`config.mk`:
```
export PLATFORM = ihp-sg13g2
export DESIGN_NAME = pipe_hazard_controller
export DESIGN_NICKNAME = d
export VERILOG_FILES = /design/src/rtl/pipe_hazard_controller.sv
export SDC_FILE = /design/constraint.sdc
export NUM_CORES = 1
export LEC_CHECK = 0
export ABC_AREA = 1
export ABC_CLOCK_PERIOD_IN_PS = 1700
export BUFFER_PORTS_ARGS = -buffer_cell sg13g2_buf_2
export CELL_PAD_IN_SITES_DETAIL_PLACEMENT = 0
export CELL_PAD_IN_SITES_GLOBAL_PLACEMENT = 1
export CORE_MARGIN = 17
export CORE_UTILIZATION = 24
export CTS_BUF_LIST = sg13g2_buf_2
export DETAILED_ROUTE_END_ITERATION = 16
export GPL_ROUTABILITY_DRIVEN = 0
export GPL_TIMING_DRIVEN = 0
export PLACE_DENSITY = 0.55
export SLEW_MARGIN = 20
export SYNTH_ARGS = -nofsm -noshare
export SYNTH_HDL_FRONTEND = slang
export SYNTH_SLANG_ARGS = --single-unit
```
`constraint.sdc`:
```
create_clock -name clock -period 1.7 [get_ports clock]
set_clock_uncertainty 0.1 [all_clocks]
set_input_delay 0.17 -clock clock [delete_from_list [all_inputs] [get_ports clock]]
set_output_delay 0.17 -clock clock [all_outputs]
set_load 0.01 [all_outputs]
```
`src/rtl/pipe_hazard_controller.sv`:
```
// Pipeline hazard controller for a five-stage in-order pipeline.
// Generates the pipe-register load enables and synchronous flushes for
// memory wait-states, taken branches and load-use hazards. It also keeps
// saturating counters of stall cycles and branch-flush cycles.
module pipe_hazard_controller (
    input  logic        clock,
    input  logic        sync_reset,
    input  logic [4:0]  rs1_D,
    input  logic [4:0]  rs2_D,
    input  logic [4:0]  rd_E,
    input  logic        mem_read_E,
    input  logic        pc_src_E,
    input  logic        mem_req_M,
    input  logic        mem_ready,
    output logic        enabler_F,
    output logic        enabler_D,
    output logic        enabler_E,
    output logic        enabler_M,
    output logic        flush_D,
    output logic        flush_E,
    output logic        flush_W,
    output logic [15:0] stall_cycles,
    output logic [15:0] flush_events
);

    typedef enum logic [0:0] {
        RUN      = 1'b0,
        MEM_WAIT = 1'b1
    } state_t;

    localparam logic [15:0] CNT_MAX = 16'hFFFF;

    state_t      state_q, state_d;
    logic [15:0] stall_cnt_q, stall_cnt_d;
    logic [15:0] flush_cnt_q, flush_cnt_d;

    logic mem_stall;
    logic release_cyc;
    logic load_use;
    logic branch_flush;

    // Hazard detection. A wait that starts in RUN stalls immediately,
    // and MEM_WAIT keeps stalling until the ready cycle.
    always_comb begin
        release_cyc  = (state_q == MEM_WAIT) && mem_ready;
        mem_stall    = (state_q == MEM_WAIT) ? !mem_ready
                                             : (mem_req_M && !mem_ready);
        load_use     = mem_read_E && (rd_E != 5'd0) &&
                       ((rd_E == rs1_D) || (rd_E == rs2_D));
        branch_flush = !sync_reset && !mem_stall && pc_src_E;
    end

    // Next-state logic for the memory wait FSM.
    always_comb begin
        state_d = state_q;
        case (state_q)
            RUN:      if (mem_req_M && !mem_ready) state_d = MEM_WAIT;
            MEM_WAIT: if (mem_ready)               state_d = RUN;
            default:  state_d = RUN;
        endcase
    end

    // Control outputs, in priority order: reset, memory stall, branch,
    // load-use. The release cycle lets everything advance. A branch held in
    // Execute across the wait therefore flushes on that cycle.
    always_comb begin
        enabler_F = 1'b1;
        enabler_D = 1'b1;
        enabler_E = 1'b1;
        enabler_M = 1'b1;
        flush_D   = 1'b0;
        flush_E   = 1'b0;
        flush_W   = 1'b0;
        if (sync_reset) begin
            enabler_F = 1'b0;
            enabler_D = 1'b0;
            enabler_E = 1'b0;
            enabler_M = 1'b0;
            flush_D   = 1'b1;
            flush_E   = 1'b1;
            flush_W   = 1'b1;
        end else if (mem_stall) begin
            enabler_F = 1'b0;
            enabler_D = 1'b0;
            enabler_E = 1'b0;
            enabler_M = 1'b0;
            flush_W   = 1'b1;
        end else if (pc_src_E) begin
            flush_D   = 1'b1;
            flush_E   = 1'b1;
        end else if (load_use && !release_cyc) begin
            enabler_F = 1'b0;
            enabler_D = 1'b0;
            flush_E   = 1'b1;
        end
    end

    // Saturating event counters. Cycles spent in reset are not counted.
    always_comb begin
        stall_cnt_d = stall_cnt_q;
        flush_cnt_d = flush_cnt_q;
        if (sync_reset) begin
            stall_cnt_d = 16'd0;
            flush_cnt_d = 16'd0;
        end else begin
            if (!enabler_F && (stall_cnt_q != CNT_MAX))
                stall_cnt_d = stall_cnt_q + 16'd1;
            if (branch_flush && (flush_cnt_q != CNT_MAX))
                flush_cnt_d = flush_cnt_q + 16'd1;
        end
    end

    // State and counter registers. Reset is synchronous.
    always_ff @(posedge clock) begin
        if (sync_reset) begin
            state_q     <= RUN;
            stall_cnt_q <= 16'd0;
            flush_cnt_q <= 16'd0;
        end else begin
            state_q     <= state_d;
            stall_cnt_q <= stall_cnt_d;
            flush_cnt_q <= flush_cnt_d;
        end
    end

    assign stall_cycles = stall_cnt_q;
    assign flush_events = flush_cnt_q;

endmodule

```
==> impl_metrics.toml <==
[placed_design]
hpwl_mm = 6.641
dp_cells = 359
port_buffers = 58
dpl_worst_slack_ps = -390.0

[critical_path]
r2r_end = "flush_events[13]$_SDFFE_PP0P_"
rrSetupSlack_ps = -40
rr_startpoint = "flush_events[1]$_SDFFE_PP0P_"
worstPathArrival_ps = 1770
cp-end-kind = "register"
cp.required_ps = 1730
path_max_fanout = 7
r2r_cells = 14
startpoint_type = "register"
worstPathCellList = "nand2_2, nor3_2, nand4_1, nor3_2, nand3_1, buf_4, nor3_2, nand3_1, buf_2, buf_8, buf_16, nand2_2, nor2b_1, nor3_1"
max_stage_delay_ps = 210
crit_type = "reg2reg"
path_common_cell = "nor3_2"
path_buf_inv = 4
critical-path-top-delay-family = "simple AND/OR/NAND/NOR gates"
critPathSlowestCell = "dfrbpq_2"

[layout]
antenna_cells = 0
layout.cells.non_filler = 439
multiInputGateArea_mm2 = 0.001878
fin_util_pct = 36.84
drive_gt1_share_pct = 33.49
syn_to_final_growth_pct = 49.93
nFillCells = 1012
design.final.nets = 455
regArea_mm2 = 0.001629

[sta]
rsz0062_at_grt = "yes"
drv_fanout = 0
slew_headroom_pct = 88.92
worstMarginPinSlew_ps = 277.8
hold_slack_ps = 42.68
fin_crit_sh_pct = 102.2
hold_viol_final = 0
setup_viol = 12
drv_slew = 0
timing.final.crit_period_ps = 1738
max_freq_mhz = 575.3
fin_ws_ps = -38.13

[drt]
via_per_inst = 4.825
wl_metal4_um = 102
wl_mm = 9.419
post-route-drc-count = 0
metal3_length_mm = 3.644
wl_per_cell_um = 21.46
antenna_left = 0
dr_total_vias = 2118
wl_metal2_mm = 5.672
drt-initial-drc-count = 102
drtPass1Iterations = 4

[clock_network]
cts-root-buf = "buf_2"
holdBufCountCts = 0
numCtsBuffers = 9
cts_tree = "built"
clock_latency_ps = 260
cts.htree.levels = 3
clk_pin_slew_ps = 70
cts_buffer_depth = 2
cts_num_sinks = 33

[floorplan]
pin_count = 60
coreArea_mm2 = 0.01481
row_count = 32
die_area_mm2 = 0.02469
nWellTaps = 0
die_h_um = 157.1
floorplan.initialDensity_pct = 24.57
die_width_um = 157.1

[logic_synthesis]
ys_seq_area_share_pct = 44.44
synth_commonest_cells = "nand2_1 (42), dfrbpq_1 (33), inv_1 (33), a21oi_1 (31), nand3_1 (26)"
synth_seq_cells = 33
syn_inst = 261
synth.avg_cell_area_um2 = 13.94
synth_top_area_cell = "dfrbpq_1"
syn_area_mm2 = 0.003638
synth_area_leaders = "dfrbpq_1 (44%), nand2_1 (8.4%), a21oi_1 (7.7%)"
ys.flop_type = "dfrbpq_1"
synth.distinct_cells = 24
yosysTopAreaCellShare_pct = 44.44
yosysWarnings = 1
yosysMostFrequentCell = "nand2_1"

[global_route]
grt_max_degree = 9
grt_pass1_vias = 2291
grt_overflow = 0
antenna_found_initial = 0
grt_pass1_wl_mm = 14.93
grt_usage_pct = 5.491

[run_status]
status = "complete, but fails checks"
violations = "setup timing"

[power]
p_per_area_mw_per_mm2 = 280.1
leakage_nw = 599.9
ir_drop_mv = 6.583

[flow_run]
cap_violations = 0

[hold_path]
hold_path_depth = 2
hold_end = "flush_events[11]$_SDFFE_PP0P_"
hold_path_class = "in2reg"
worstHoldStart = "sync_reset"
[layer usage]
metal / GRT usage [%] / part of all wire [%] / vias up
Metal4: 0.1846 / 1.1 / 0
Metal3: 8.087 / 39 / 28
Metal1: - / - / 1178
Metal2: 14.42 / 60 / 912
Metal5: 0 / 0 / -
[kinds of logic after synthesis]
| kind of cell | after synthesis | synth area share [%] |
|---|---|---|
| simple gates | 128 | 30.57 |
| buf+inv | 44 | 8.080 |
| compound gates | 36 | 9.127 |
| flops | 33 | 44.44 |
| xor+xnor | 19 | 7.581 |
| other cells | 1 | 0.1995 |
[registers in the layout (all words and copies together) (netlist names)]
name,count
state_q,1
flush_events,16
stall_cycles,16
[report_power, final]
| part | total (mW) | internal [mW] | switching [mW] |
|---|---|---|---|
| logic | 0.140 | 0.0573 | 0.0830 |
| registers | 1.06 | 1.06 | 0.00467 |
| clock network | 0.326 | 0.117 | 0.209 |
| total | 1.53 | 1.23 | 0.297 |
[metrics by stage]
stage	power (mW)	TNS, ps	instance area [um2]
CTS	1.532	-2399	5302
global placement	1.195	-3094	4396
detailed placement	1.199	-7245	4454
finish	1.528	-239.7	5454
floorplan	1.143	0	3870
global route	1.593	-5293	5454
[worst max path at each step]
stage | startpoint | to | slack [ps] | cells past startpoint
3_5_place_dp | flush_events[1]$_SDFFE_PP0P_ | flush_events[8]$_SDFFE_PP0P_ | -390 | 14
4_1_cts | stall_cycles[1]$_SDFFE_PP0P_ | stall_cycles[6]$_SDFFE_PP0P_ | -120 | 12
6_report | flush_events[1]$_SDFFE_PP0P_ | flush_events[13]$_SDFFE_PP0P_ | -40 | 14
2_1_floorplan | stall_cycles[1]$_SDFFE_PP0P_ | stall_cycles[6]$_SDFFE_PP0P_ | 120 | 11
3_3_place_gp | stall_cycles[1]$_SDFFE_PP0P_ | stall_cycles[10]$_SDFFE_PP0P_ | -170 | 11
5_1_grt | stall_cycles[2]$_SDFFE_PP0P_ | stall_cycles[6]$_SDFFE_PP0P_ | -220 | 12
[layout make-up]
class                      instances  area share, %
sequential                        33          29.87
multi-input combinational        183          34.43
clock buffer                       9          1.497
clock inverter                     7         0.6986
tie                               33          4.391
buffer                            10          3.094
inverter                          34          3.593
timing repair buffer             130          22.42
[cells in the final DEF (no fill, tap or decap), types with 7 or more instances in the layout]
cell type and count:
dfrbpq_1 26, xnor2_1 16, a21oi_2 15, nand3_1 26
nand2_2 24, dfrbpq_2 7, tiehi 33, inv_1 35
nor2_1 19, buf_1 66, a21oi_1 17, nand2_1 25
buf_2 72
[what timing repair did]
item	in CTS	in global routing
pin swaps	21	20
setup endpoints to repair	34	34
setup buffers	62	11
resized for setup	38	35
Power figures use the tool's default switching activity.
